## config.mk

```make
export PLATFORM = asap7
export DESIGN_NAME = spi_reg_slave
export DESIGN_NICKNAME = d
export VERILOG_FILES = /design/src/rtl/spi_reg_slave.sv
export SDC_FILE = /design/constraint.sdc
export NUM_CORES = 1
export LEC_CHECK = 0
export BUFFER_PORTS_ARGS = -buffer_cell BUFx2_ASAP7_75t_R
export CORE_ASPECT_RATIO = 1.25
export CORE_MARGIN = 1.2
export CORE_UTILIZATION = 40
export CORNER = BC
export CTS_CLUSTER_SIZE = 14
export DETAILED_ROUTE_END_ITERATION = 8
export HOLD_SLACK_MARGIN = 8.0
export SYNTH_ARGS = -nofsm -noshare
export SYNTH_HDL_FRONTEND = slang
export SYNTH_SLANG_ARGS = --single-unit
```

## constraint.sdc

```tcl
# times in ps, capacitances in fF
create_clock -name clk -period 460 [get_ports clk]
set_clock_uncertainty 5 [all_clocks]
set_input_delay 115 -clock clk [delete_from_list [all_inputs] [get_ports clk]]
set_output_delay 115 -clock clk [all_outputs]
set_load 1 [all_outputs]
```

## src/rtl/spi_reg_slave.sv

```systemverilog
// SPI mode-0 slave exposing an 8x8 register file, oversampled on the system clock.
// Frame: command byte {rw, 4'bx, addr[2:0]} followed by one data byte, both MSB first.
module spi_reg_slave #(
  parameter int          SYNC_STAGES = 2,
  parameter logic [7:0]  RST_VAL     = 8'h00
) (
  input  logic       clk,
  input  logic       rst,
  input  logic       scki,
  input  logic       mosii,
  input  logic       ssn,
  output logic       misoo,
  output logic       misoo_oe,
  input  logic [2:0] host_addr,
  input  logic       host_we,
  input  logic [7:0] host_wdata,
  output logic [7:0] host_rdata,
  output logic       wr_stb,
  output logic [2:0] wr_addr,
  output logic [7:0] wr_data,
  output logic       frame_err
);

  typedef enum logic [1:0] {IDLE, CMD, DATA, HOLD} state_t;

  logic [SYNC_STAGES-1:0] scki_sync, mosi_sync, ssn_sync;
  logic [SYNC_STAGES:0]   arm_sync;
  logic                   scki_prev, ssn_prev;
  logic                   scki_s, mosi_s, ssn_s, armed;
  logic                   sck_rise, sck_fall, ssn_fall, ssn_rise;

  state_t      state, state_nxt;
  logic [4:0]  cnt, cnt_nxt;
  logic [7:0]  rx, rx_nxt;
  logic [7:0]  tx, tx_nxt;
  logic        rw, rw_nxt;
  logic [2:0]  addr, addr_nxt;
  logic        spi_we, ferr_nxt;
  logic [7:0]  spi_wdata;
  logic [7:0]  regs [8];

  // Input synchronizers and edge history
  always_ff @(posedge clk or posedge rst) begin
    if (rst) begin
      scki_sync <= '0;
      mosi_sync <= '0;
      ssn_sync  <= '1;
      arm_sync  <= '0;
      scki_prev <= 1'b0;
      ssn_prev  <= 1'b1;
    end else begin
      scki_sync <= {scki_sync[SYNC_STAGES-2:0], scki};
      mosi_sync <= {mosi_sync[SYNC_STAGES-2:0], mosii};
      ssn_sync  <= {ssn_sync[SYNC_STAGES-2:0], ssn};
      arm_sync  <= {arm_sync[SYNC_STAGES-1:0], 1'b1};
      scki_prev <= scki_s;
      ssn_prev  <= ssn_s;
    end
  end

  assign scki_s = scki_sync[SYNC_STAGES-1];
  assign mosi_s = mosi_sync[SYNC_STAGES-1];
  assign ssn_s  = ssn_sync[SYNC_STAGES-1];
  // The ssn chain resets high; if the pin is already low at release, the chain
  // would show a false falling edge. Frame starts are ignored until it has flushed.
  assign armed  = arm_sync[SYNC_STAGES];

  assign sck_rise = scki_s & ~scki_prev;
  assign sck_fall = ~scki_s & scki_prev;
  assign ssn_fall = armed & ssn_prev & ~ssn_s;
  assign ssn_rise = ~ssn_prev & ssn_s;

  assign spi_wdata = {rx[6:0], mosi_s};

  always_comb begin
    state_nxt = state;
    cnt_nxt   = cnt;
    rx_nxt    = rx;
    tx_nxt    = tx;
    rw_nxt    = rw;
    addr_nxt  = addr;
    spi_we    = 1'b0;
    ferr_nxt  = 1'b0;
    case (state)
      IDLE: begin
        if (ssn_fall) begin
          state_nxt = CMD;
          cnt_nxt   = '0;
          rx_nxt    = '0;
          tx_nxt    = '0;
        end
      end
      CMD: begin
        if (ssn_rise) begin
          state_nxt = IDLE;
          ferr_nxt  = (cnt != 5'd0);
        end else if (sck_rise) begin
          rx_nxt  = spi_wdata;
          cnt_nxt = cnt + 5'd1;
          if (cnt == 5'd7) begin
            rw_nxt    = rx[6];
            addr_nxt  = {rx[1:0], mosi_s};
            state_nxt = DATA;
          end
        end
      end
      DATA: begin
        if (ssn_rise) begin
          state_nxt = IDLE;
          ferr_nxt  = 1'b1;
        end else if (sck_rise) begin
          rx_nxt  = spi_wdata;
          cnt_nxt = cnt + 5'd1;
          if (cnt == 5'd15) begin
            state_nxt = HOLD;
            spi_we    = ~rw;
          end
        end else if (sck_fall && rw) begin
          // First fall after the command byte loads; later falls shift out
          if (cnt == 5'd8) tx_nxt = regs[addr];
          else             tx_nxt = {tx[6:0], 1'b0};
        end
      end
      HOLD: begin
        if (ssn_rise) state_nxt = IDLE;
      end
      default: state_nxt = IDLE;
    endcase
  end

  // Frame state registers
  always_ff @(posedge clk or posedge rst) begin
    if (rst) begin
      state <= IDLE;
      cnt   <= '0;
      rx    <= '0;
      tx    <= '0;
      rw    <= 1'b0;
      addr  <= '0;
    end else begin
      state <= state_nxt;
      cnt   <= cnt_nxt;
      rx    <= rx_nxt;
      tx    <= tx_nxt;
      rw    <= rw_nxt;
      addr  <= addr_nxt;
    end
  end

  // Register file: an SPI write takes precedence over a host write to the same address
  always_ff @(posedge clk or posedge rst) begin
    if (rst) begin
      for (int i = 0; i < 8; i++) regs[i] <= RST_VAL;
    end else begin
      for (int i = 0; i < 8; i++) begin
        if (spi_we && addr == 3'(i))
          regs[i] <= spi_wdata;
        else if (host_we && host_addr == 3'(i))
          regs[i] <= host_wdata;
      end
    end
  end

  // Write notification and abort strobe
  always_ff @(posedge clk or posedge rst) begin
    if (rst) begin
      wr_stb    <= 1'b0;
      wr_addr   <= '0;
      wr_data   <= '0;
      frame_err <= 1'b0;
    end else begin
      wr_stb    <= spi_we;
      frame_err <= ferr_nxt;
      if (spi_we) begin
        wr_addr <= addr;
        wr_data <= spi_wdata;
      end
    end
  end

  assign host_rdata = regs[host_addr];
  assign misoo      = (state == DATA) & tx[7];
  assign misoo_oe   = ~ssn_s;

endmodule
```

==> impl_summary.log, run 1 <==
INFO  metric status = completed
INFO  metric swShare = 0.347
INFO  metric port_buffers = 39
INFO  metric clockRootBuffer = BUFx4
INFO  metric post_synth.cell_area_avg = 0.142 sq um
INFO  metric irDropWorstVdd = 0.00344 V
INFO  metric final_period_minus_worst_setup_slack = 397 ps
INFO  metric routed_wl = 2.78 mm
INFO  metric fin_setup_tns = 0 ps
INFO  metric global_route_wire_length_before_repair = 4.04 mm
INFO  metric fmax = 2.52 GHz
INFO  metric slew_headroom = 0.462
INFO  metric hold_class = flip-flop to flip-flop
INFO  metric hold_slack = 23.9 ps
INFO  metric die_width = 16.8 microns
INFO  metric cts_hold_repair.buffers = 0
INFO  metric power.share.sequential = 0.391
INFO  metric yosysUniqueCellTypes = 38
INFO  metric gp_congestion = 0.624
INFO  metric postSynthCellCount = 727
INFO  metric power_frac_clock = 0.358
INFO  metric min_path_cells = 1
INFO  metric worstSetupPathType = input port to output pin
INFO  metric power_density = 10500 mW/mm^2
INFO  metric clk_transition_reported_paths = 11 ps
INFO  metric count_of_fill_cells_added_during_filler_insertion = 1375
INFO  metric postCtsResizedCells = 0
INFO  metric via_per_inst = 7.89
INFO  metric seq_area_frac_synth = 0.419
INFO  metric htree_num_levels = 4
INFO  metric cts.sink_count = 114
INFO  metric worst_ep_arrival_time = 277 ps
INFO  metric setup_viol = 0
INFO  metric post-synth-top-area-fraction = 0.419
INFO  metric layout_worst_path_cycle_share = 0.862
INFO  metric p_total = 1.22 mW
INFO  metric cellInternalPower = 0.795 mW
INFO  metric timing.critical_path.fanout_max = 18
INFO  metric global_route.usage.total = 0.0979
INFO  metric diode_insertion_count_for_antenna_repair = 0
INFO  metric initialDrtViolationCount = 287
INFO  metric r2r.worst_path.cells = 5
INFO  metric cellLeakagePower = 55.8 nW
INFO  metric maxCapViolCount = 0
INFO  metric cts_setup_buffers = 0
INFO  metric maxSlewViolCount = 0
INFO  metric ys_warn_count = 1
INFO  metric combinationalPowerShare = 0.251
INFO  metric ratio_of_cells_with_drive_above_1_in_the_final_layout = 0.315
INFO  metric rsz0062_at_grt = false
INFO  metric clk_path_buf_depth = 2
INFO  metric die_y = 20.4 microns
INFO  metric final_antenna_net_count = 0
INFO  metric place.detailed.instances = 952
INFO  metric num_io_pins = 40
INFO  metric placeableCoreArea = 251 sq um
INFO  metric layoutNonFillerInstCount = 984
INFO  metric critPathLaunchType = input port
INFO  metric post-synth-top-count-cell = DFFASRHQNx1
INFO  metric fin_ws = 63.3 ps
INFO  metric synth_area_leaders = DFFASRHQNx1, NAND2x1, AOI21x1
INFO  metric tritoncts = done
INFO  metric syn_to_layout_area_delta = 12.1%
INFO  metric drt_pass1_iterations = 4
INFO  metric num_rows = 65
INFO  metric grt_remaining_overflow = 0
INFO  metric cp.required = 340 ps
INFO  metric net-switching-power = 0.422 mW
INFO  metric finalHoldViolCount = 0
INFO  metric dp_hpwl = 1.94 mm
INFO  metric vias = 7763
INFO  metric setup.worst_path.end_class = output pin
INFO  metric design.final.nets = 858
INFO  metric asyncSetResetFlopFracSynth = 1.00
INFO  metric synth.cell_area = 103 sq um
INFO  metric yosysTopAreaCell = DFFASRHQNx1
INFO  metric drc = 0
INFO  metric post_synth_most_frequent_cells = DFFASRHQNx1, NAND2x1, AOI21x1, OA211x2, BUFx2
INFO  metric ys_ff_latch = 114
INFO  metric pre_cts_slack = 69.4 ps
INFO  metric worst-slew-pin-transition = 172 ps
INFO  metric cts_buffers = 17
INFO  metric initial_util = 0.411
INFO  metric wire_per_inst = 2.83 microns
INFO  metric synth-main-ff-cell = DFFASRHQNx1
INFO  metric grt_start_max_net_pins = 68
INFO  metric die_ar = 341 sq um
INFO  metric clk_latency = 63 ps
INFO  metric vias_in_the_first_global_route = 6592
[power groups by stage]
| stage | clock network (mW) | logic [mW] | registers [mW] |
|---|---|---|---|
| 3_3_place_gp | 0 | 0.301 | 0.482 |
| 2_1_floorplan | 0 | 0.306 | 0.425 |
| 4_1_cts | 0.439 | 0.303 | 0.475 |
| 6_report | 0.435 | 0.305 | 0.476 |
| 5_1_grt | 0.452 | 0.318 | 0.479 |
| 3_5_place_dp | 0 | 0.303 | 0.480 |
[worst max-delay path: stages]
cell     delay (ps)
BUFx2            28
NAND2x1          46
OA222x2          38
AND2x2           16
AOI21x1           9
BUFx2            18
[registers in the layout, summed over array words and instances (netlist names), 3 cells and up]
name      cells
regs         64
wr_addr       3
wr_data       8
arm_sync      3
cnt           5
rx            7
tx            8
addr          3
[kinds of logic (layout without fill, tap and decap cells)]
group,after synthesis,count (layout),synth area share
flip-flops,114,114,0.419
AND/OR/NAND/NOR,220,220,0.196
XOR/XNOR,2,2,0.00311
other,1,115,0.000424
AO/OA/AOI/OAI,279,279,0.314
buffers and inverters,111,124,0.0680
[layout make-up]
| class | instances | area (sq um) | area share |
|---|---|---|---|
| clock buffers | 21 | 4.08 | 0.0353 |
| flip-flops and latches | 114 | 43.2 | 0.374 |
| clock inverters | 11 | 1.12 | 0.00970 |
| inverters | 48 | 2.20 | 0.0190 |
| tie cells | 115 | 5.03 | 0.0435 |
| repair buffers | 44 | 3.34 | 0.0289 |
| well taps | 130 | 3.79 | 0.0328 |
| multi-input cells | 501 | 52.9 | 0.457 |
[metrics by stage]
step | area (sq um) | utilization
after detailed placement | 110 | 0.440
after global placement | 110 | 0.440
after floorplan | 108 | -
after global routing | 116 | 0.461
final | 116 | 0.461
after CTS | 116 | 0.461
[worst paths after layout]
path                       slack (ps)          from             to
setup / recovery                   63  host_addr[0]  host_rdata[4]
hold / removal                     24   arm_sync[0]    arm_sync[1]
setup reg to reg                  155       addr[0]       regs[40]
hold reg to reg                    24   arm_sync[0]    arm_sync[1]
max in group asynchronous         318           rst          tx[7]
min in group asynchronous          61           rst          tx[6]
[cell usage in the layout (no fill, tap or decap), types with 6 or more instances in the layout]
cell type	n
OR4x1	8
OR3x1	13
AO22x1	6
OAI21x1	9
OA21x2	43
OA211x2	67
INVx3	7
NAND2x1	99
AO21x1	41
AO32x1	9
OA22x2	9
NOR2x1	7
AND2x2	46
INVx1	42
DFFASRHQNx1	114
BUFx2	40
AND4x1	7
AOI21x1	67
OAI22x1	9
TIEHIx1	115
BUFx10	16
AND3x1	21
[metal layers]
layer,global-route usage,wire length (microns),share of wire,up-vias
M5,0.0205,56,0.020,0
M3,0.208,1450,0.52,478
M2,0.223,1040,0.37,4539
M7,0,0,0,-
M6,0,0,0,0
M4,0.0232,229,0.082,40
M1,-,-,-,2706
Power figures use the tool's default switching activity.
==> run 2, diff against run 1 <==
- CORE_ASPECT_RATIO: 1.25 -> 2
- CORE_MARGIN: 1.2 -> 1.5
- HOLD_SLACK_MARGIN: 8.0 -> 12.0
==> impl_summary.log, run 2 (same netlist as run 1, synthesis figures left out) <==
INFO  metric cpMostUsedCell = BUFx2
INFO  metric placeableCoreArea = 254 sq um (+1.2%)
INFO  metric port_buffers = 39 (unchanged)
INFO  metric routed_wl = 2.94 mm (+5.7%)
INFO  metric cp-startpoint = host_addr[0]
INFO  metric critPathTopFamily = simple AND/OR/NAND/NOR gates
INFO  metric layout_worst_path_cycle_share = 0.862 (about the same)
INFO  metric worst_ep_arrival_time = 276 ps (about the same)
INFO  metric design_area = 119 sq um (+2.6%)
INFO  metric syn_to_layout_area_delta = 15.1%
INFO  metric power_density = 11500 mW/mm^2 (+9.2%)
INFO  metric cts_hold_repair.buffers = 0 (unchanged)
INFO  metric regToRegStartpoint = addr[2]
INFO  metric clk_transition_reported_paths = 9 ps (about the same)
INFO  metric timing.critical_path.cells = BUFx2 -> NAND2x1 -> OA222x2 -> AND2x2 -> AOI21x1 -> BUFx2
INFO  metric multiInputGateArea = 52.9 sq um (unchanged)
INFO  metric initialDrtViolationCount = 206 (-28%)
INFO  metric num_rows = 83 (+28%)
INFO  metric layoutNonFillerInstCount = 1021 (+3.8%)
INFO  metric hold_slack = 23.8 ps (-0.153 ps)
INFO  metric regArea = 43.2 sq um (unchanged)
INFO  metric clk_path_buf_depth = 2 (unchanged)
INFO  metric timing.critical_path.depth = 6 (unchanged)
INFO  metric design.final.nets = 860 (+0.23%)
INFO  metric drc = 0 (unchanged)
INFO  metric status = completed
INFO  metric cts_buffers = 17 (unchanged)
INFO  metric initial_util = 0.406 (-0.00483)
INFO  metric num_io_pins = 40 (unchanged)
INFO  metric setup_viol = 0 (unchanged)
INFO  metric global_route_wire_length_before_repair = 4.29 mm (+6.2%)
INFO  metric post-route-util = 0.467 (+0.00657)
INFO  metric area_of_placed_instances = 112 sq um (+1.2%)
INFO  metric die_ar = 369 sq um (+8.2%)
INFO  metric worstSetupPathType = input port to output pin
INFO  metric maxSlewViolCount = 0 (unchanged)
INFO  metric die_width = 14.4 microns (-14%)
INFO  metric worst-slew-pin-transition = 154 ps (-17.7 ps)
INFO  metric critPathBufInv = 2 (unchanged)
INFO  metric r2r.worst_path.cells = 6 (+1)
INFO  metric grt_start_max_net_pins = 42 (-38%)
INFO  metric worst_path_max_delay_cell = NAND2x1
INFO  metric place.detailed.instances = 990 (+4.0%)
INFO  metric pre_cts_slack = 68.7 ps (-0.654 ps)
INFO  metric dp_hpwl = 2.13 mm (+9.9%)
INFO  metric tritoncts = done
INFO  metric slew_headroom = 0.518 (+0.0553)
INFO  metric min-delay-start = arm_sync[0]
INFO  metric largest-register = regs
INFO  metric wire_per_inst = 2.88 microns (+1.9%)
INFO  metric cp.required = 340 ps (about the same)
INFO  metric final_antenna_net_count = 0 (unchanged)
INFO  metric fin_setup_tns = 0 ps (unchanged)
INFO  metric postCtsResizedCells = 0 (unchanged)
INFO  metric vias_in_the_first_global_route = 6775 (+2.8%)
INFO  metric hold_class = flip-flop to flip-flop
INFO  metric clk_latency = 61 ps (-3 ps)
INFO  metric setup.worst_path.end_class = output pin
INFO  metric grt_remaining_overflow = 0 (unchanged)
INFO  metric via_per_inst = 7.60 (-3.7%)
INFO  metric worst_reg2reg_path_endpoint = regs[48]
INFO  metric layout_commonest_cell = TIEHIx1
INFO  metric timing.critical_path.fanout_max = 18 (unchanged)
INFO  metric die_y = 25.7 microns (+26%)
INFO  metric critPathLaunchType = input port
INFO  metric rsz0062_at_grt = false
INFO  metric largest_registers = regs: 64 flops, tx: 8 flops, wr_data: 8 flops
INFO  metric largest_register_ff_count = 64 (unchanged)
INFO  metric htree_num_levels = 4 (unchanged)
INFO  metric p_total = 1.36 mW (+12%)
INFO  metric drt_pass1_iterations = 4 (unchanged)
INFO  metric critPathCapture = host_rdata[4]
INFO  metric cts.sink_count = 114 (unchanged)
INFO  metric ratio_of_cells_with_drive_above_1_in_the_final_layout = 0.316 (+0.000801)
INFO  metric diode_insertion_count_for_antenna_repair = 0 (unchanged)
INFO  metric cts_setup_buffers = 0 (unchanged)
INFO  metric critPathMaxStageDelay = 46 ps (about the same)
INFO  metric vias = 7756 (-0.090%)
INFO  metric global_route.usage.total = 0.0969 (-0.000992)
INFO  metric irDropWorstVdd = 0.00341 V (-0.89%)
INFO  metric fin_ws = 63.6 ps (+0.262 ps)
INFO  metric finalHoldViolCount = 0 (unchanged)
INFO  metric maxCapViolCount = 0 (unchanged)
INFO  metric gp_congestion = 0.600 (-3.9%)
INFO  metric final_period_minus_worst_setup_slack = 396 ps (-0.262 ps)
INFO  metric count_of_fill_cells_added_during_filler_insertion = 1347 (-2.0%)
INFO  metric fmax = 2.52 GHz (about the same)
INFO  metric layout_common_cells = TIEHIx1, DFFASRHQNx1, NAND2x1, AOI21x1, OA211x2
INFO  metric cellLeakagePower = 58.1 nW (+4.2%)
INFO  metric clockRootBuffer = BUFx8
INFO  metric setup.reg_to_reg.worst_slack = 166 ps (+11 ps)
run 2: cell types whose count changed in the layout (fill, tap and decap cells not counted), sizes merged:
cell	change
INV	+2
BUF	-1
run 2: metal layers:
layer	track usage	vias up	routed length, microns	part of all wire
M1	-	2709	-	-
M2	0.183	4572	943	0.32
M3	0.231	425	1730	0.59
M4	0.0234	50	202	0.069
M5	0.0275	0	67	0.023
M6	0	0	0	0
M7	0	-	0	0
run 2: area by class of cell:
class,instances,share of cell area
tap,166,0.0408
multi-input combinational,501,0.446
timing repair buffer,46,0.0301
inverter,48,0.0185
clock buffer,18,0.0467
sequential,114,0.364
clock inverter,13,0.0120
tie,115,0.0424
run 2: worst min-delay path by stage:
stage          slack (ps)  cells past startpoint      endpoint
2_1_floorplan          26                      1   arm_sync[1]
3_3_place_gp           26                      1   arm_sync[1]
3_5_place_dp           27                      1   arm_sync[1]
4_1_cts                24                      1  mosi_sync[1]
5_1_grt                26                      1  mosi_sync[1]
6_report               24                      1   arm_sync[1]
run 2: report_power, final:
| group | switching, mW | total [mW] | internal [mW] | leakage [nW] |
|---|---|---|---|---|
| registers | 0.106 | 0.479 | 0.372 | 12.7 |
| logic | 0.143 | 0.306 | 0.163 | 38.9 |
| clock network | 0.214 | 0.579 | 0.365 | 6.54 |
| total | 0.463 | 1.36 | 0.901 | 58.1 |
==> run 3, diff against run 2 <==
- clock period: 460 -> 480 ps (I/O delays scaled with it)
==> impl_summary.log, run 3 (same netlist as run 1, synthesis figures left out) <==
INFO  metric status = completed
INFO  metric cts_setup_buffers = 0 (unchanged)
INFO  metric via_per_inst = 7.70 (+1.4%)
INFO  metric regArea = 43.2 sq um (unchanged)
INFO  metric maxSlewViolCount = 0 (unchanged)
INFO  metric layout_worst_path_cycle_share = 0.842
INFO  metric pre_cts_slack = 78.3 ps (+9.55 ps)
INFO  metric cts_hold_repair.buffers = 0 (unchanged)
INFO  metric die_y = 25.7 microns (unchanged)
INFO  metric largest_registers = regs: 64 flops, tx: 8 flops, wr_data: 8 flops
INFO  metric setup.worst_path.end_class = output pin
INFO  metric cts_buffers = 17 (unchanged)
INFO  metric net-switching-power = 0.456 mW (-1.7%)
INFO  metric wire_per_inst = 2.91 microns (+1.1%)
INFO  metric drc = 0 (unchanged)
INFO  metric dp_hpwl = 2.13 mm (+0.12%)
INFO  metric hold_class = flip-flop to flip-flop
INFO  metric initialDrtViolationCount = 206 (unchanged)
INFO  metric placeableCoreArea = 254 sq um (unchanged)
INFO  metric grt_start_max_net_pins = 58 (+38%)
INFO  metric grt_remaining_overflow = 0 (unchanged)
INFO  metric die_width = 14.4 microns (unchanged)
INFO  metric ratio_of_cells_with_drive_above_1_in_the_final_layout = 0.317 (+0.000799)
INFO  metric setup_viol = 0 (unchanged)
INFO  metric worst-slew-pin-transition = 156 ps (+1.38 ps)
INFO  metric num_rows = 83 (unchanged)
INFO  metric global_route.usage.total = 0.0970 (about the same)
INFO  metric worst_path_max_delay_cell = NAND2x1
INFO  metric clk_latency = 63 ps (+2 ps)
INFO  metric critPathMaxStageDelay = 46 ps (about the same)
INFO  metric largest-register = regs
INFO  metric combinationalPowerShare = 0.219 (-0.006)
INFO  metric diode_insertion_count_for_antenna_repair = 0 (unchanged)
INFO  metric initial_util = 0.406 (unchanged)
INFO  metric die_ar = 369 sq um (unchanged)
INFO  metric count_of_fill_cells_added_during_filler_insertion = 1381 (+2.5%)
INFO  metric layout_common_cells = TIEHIx1, DFFASRHQNx1, NAND2x1, AOI21x1, OA211x2
INFO  metric largest_register_ff_count = 64 (unchanged)
INFO  metric finalHoldViolCount = 0 (unchanged)
INFO  metric clockRootBuffer = BUFx8
INFO  metric tritoncts = done
INFO  metric critPathBufInv = 2 (unchanged)
INFO  metric cellInternalPower = 0.882 mW (-2.1%)
INFO  metric slew_headroom = 0.513 (-0.00431)
INFO  metric cts.sink_count = 114 (unchanged)
INFO  metric min-delay-start = arm_sync[0]
INFO  metric timing.critical_path.fanout_max = 18 (unchanged)
INFO  metric regToRegStartpoint = addr[2]
INFO  metric gp_congestion = 0.600 (unchanged)
INFO  metric vias_in_the_first_global_route = 6904 (+1.9%)
INFO  metric swShare = 0.341 (+0.000996)
INFO  metric global_route_wire_length_before_repair = 4.33 mm (+0.89%)
INFO  metric power_frac_clock = 0.438 (+0.013)
INFO  metric hold_slack = 22.4 ps (-1.40 ps)
INFO  metric postCtsResizedCells = 0 (unchanged)
INFO  metric irDropWorstVdd = 0.00399 V (+17%)
INFO  metric cp.required = 355 ps (+15 ps)
INFO  metric area_of_placed_instances = 112 sq um (about the same)
INFO  metric vias = 7870 (+1.5%)
INFO  metric critPathTopFamily = simple AND/OR/NAND/NOR gates
INFO  metric port_buffers = 39 (unchanged)
INFO  metric syn_to_layout_area_delta = 16.0%
INFO  metric design_area = 120 sq um (+0.83%)
INFO  metric cellLeakagePower = 58.4 nW (+0.44%)
INFO  metric clk_path_buf_depth = 2 (unchanged)
INFO  metric fin_setup_tns = 0 ps (unchanged)
INFO  metric maxCapViolCount = 0 (unchanged)
INFO  metric m3_wirelength = 1.73 mm (+0.29%)
INFO  metric critPathLaunchType = input port
INFO  metric routed_wl = 2.98 mm (+1.2%)
INFO  metric htree_num_levels = 4 (unchanged)
INFO  metric rsz0062_at_grt = false
INFO  metric final_antenna_net_count = 0 (unchanged)
INFO  metric clk_transition_reported_paths = 10 ps (about the same)
INFO  metric timing.critical_path.cells = BUFx2 -> NAND2x1 -> OA222x2 -> AND2x2 -> AOI21x1 -> BUFx2
INFO  metric worstSetupPathType = input port to output pin
INFO  metric drt_pass1_iterations = 5 (+1)
INFO  metric num_io_pins = 40 (unchanged)
INFO  metric power.share.sequential = 0.343 (-0.008)
INFO  metric wl_m2 = 962 microns (+2.0%)
INFO  metric design.final.nets = 860 (unchanged)
INFO  metric fmax = 2.47 GHz
INFO  metric final_period_minus_worst_setup_slack = 404 ps
INFO  metric worst_ep_arrival_time = 279 ps (+3 ps)
INFO  metric cp-startpoint = host_addr[0]
INFO  metric fin_ws = 75.9 ps (+12.4 ps)
INFO  metric layout_commonest_cell = TIEHIx1
INFO  metric wl_m4 = 190 microns (-5.9%)
INFO  metric multiInputGateArea = 52.9 sq um (unchanged)
INFO  metric power_density = 11200 mW/mm^2 (-2.8%)
INFO  metric cpMostUsedCell = BUFx2
run 3: cell types whose count changed in the layout (fill, tap and decap cells not counted), sizes merged:
cell     previous run  this run
BUF                64        65
CKINVDC             1         4
INV                60        57
run 3: power groups by stage:
stage               Sequential [mW]  Combinational [mW]  Clock (mW)
floorplan                     0.407               0.293           0
global placement              0.464               0.288           0
detailed placement            0.463               0.290           0
CTS                           0.458               0.291       0.591
global route                  0.462               0.305       0.604
finish                        0.459               0.293       0.586
run 3: path summary, 6_finish.rpt:
path	to	slack, ps	cells past startpoint
worst max-delay path	host_rdata[4]	76	6
worst min-delay path	arm_sync[1]	22	1
worst max register to register	regs[48]	185	6
worst min register to register	arm_sync[1]	22	1
max in group asynchronous	tx[7]	299	3
min in group asynchronous	regs[45]	73	2
run 3: per-stage QoR:
step / cells / util / power (mW)
2_1_floorplan: 841 / - / 0.700
3_3_place_gp: 990 / 0.440 / 0.752
3_5_place_dp: 990 / 0.440 / 0.753
4_1_cts: 1022 / 0.471 / 1.34
5_1_grt: 1022 / 0.471 / 1.37
6_report: 1022 / 0.471 / 1.34
run 3: per-layer routing:
metal,vias to the layer above,track usage,share of wire
M4,79,0.0243,0.064
M1,2710,-,-
M2,4604,0.183,0.32
M7,-,0,0
M6,0,0,0
M3,477,0.230,0.58
M5,0,0.0286,0.031
run 3: area by class of cell:
cell class / instances / area share
Timing Repair Buffer: 46 / 0.0293
Clock inverter: 13 / 0.0188
Clock buffer: 19 / 0.0482
Tie cell: 115 / 0.0420
Tap cell: 166 / 0.0404
Sequential cell: 114 / 0.361
Multi-Input combinational cell: 501 / 0.442
Inverter: 48 / 0.0184
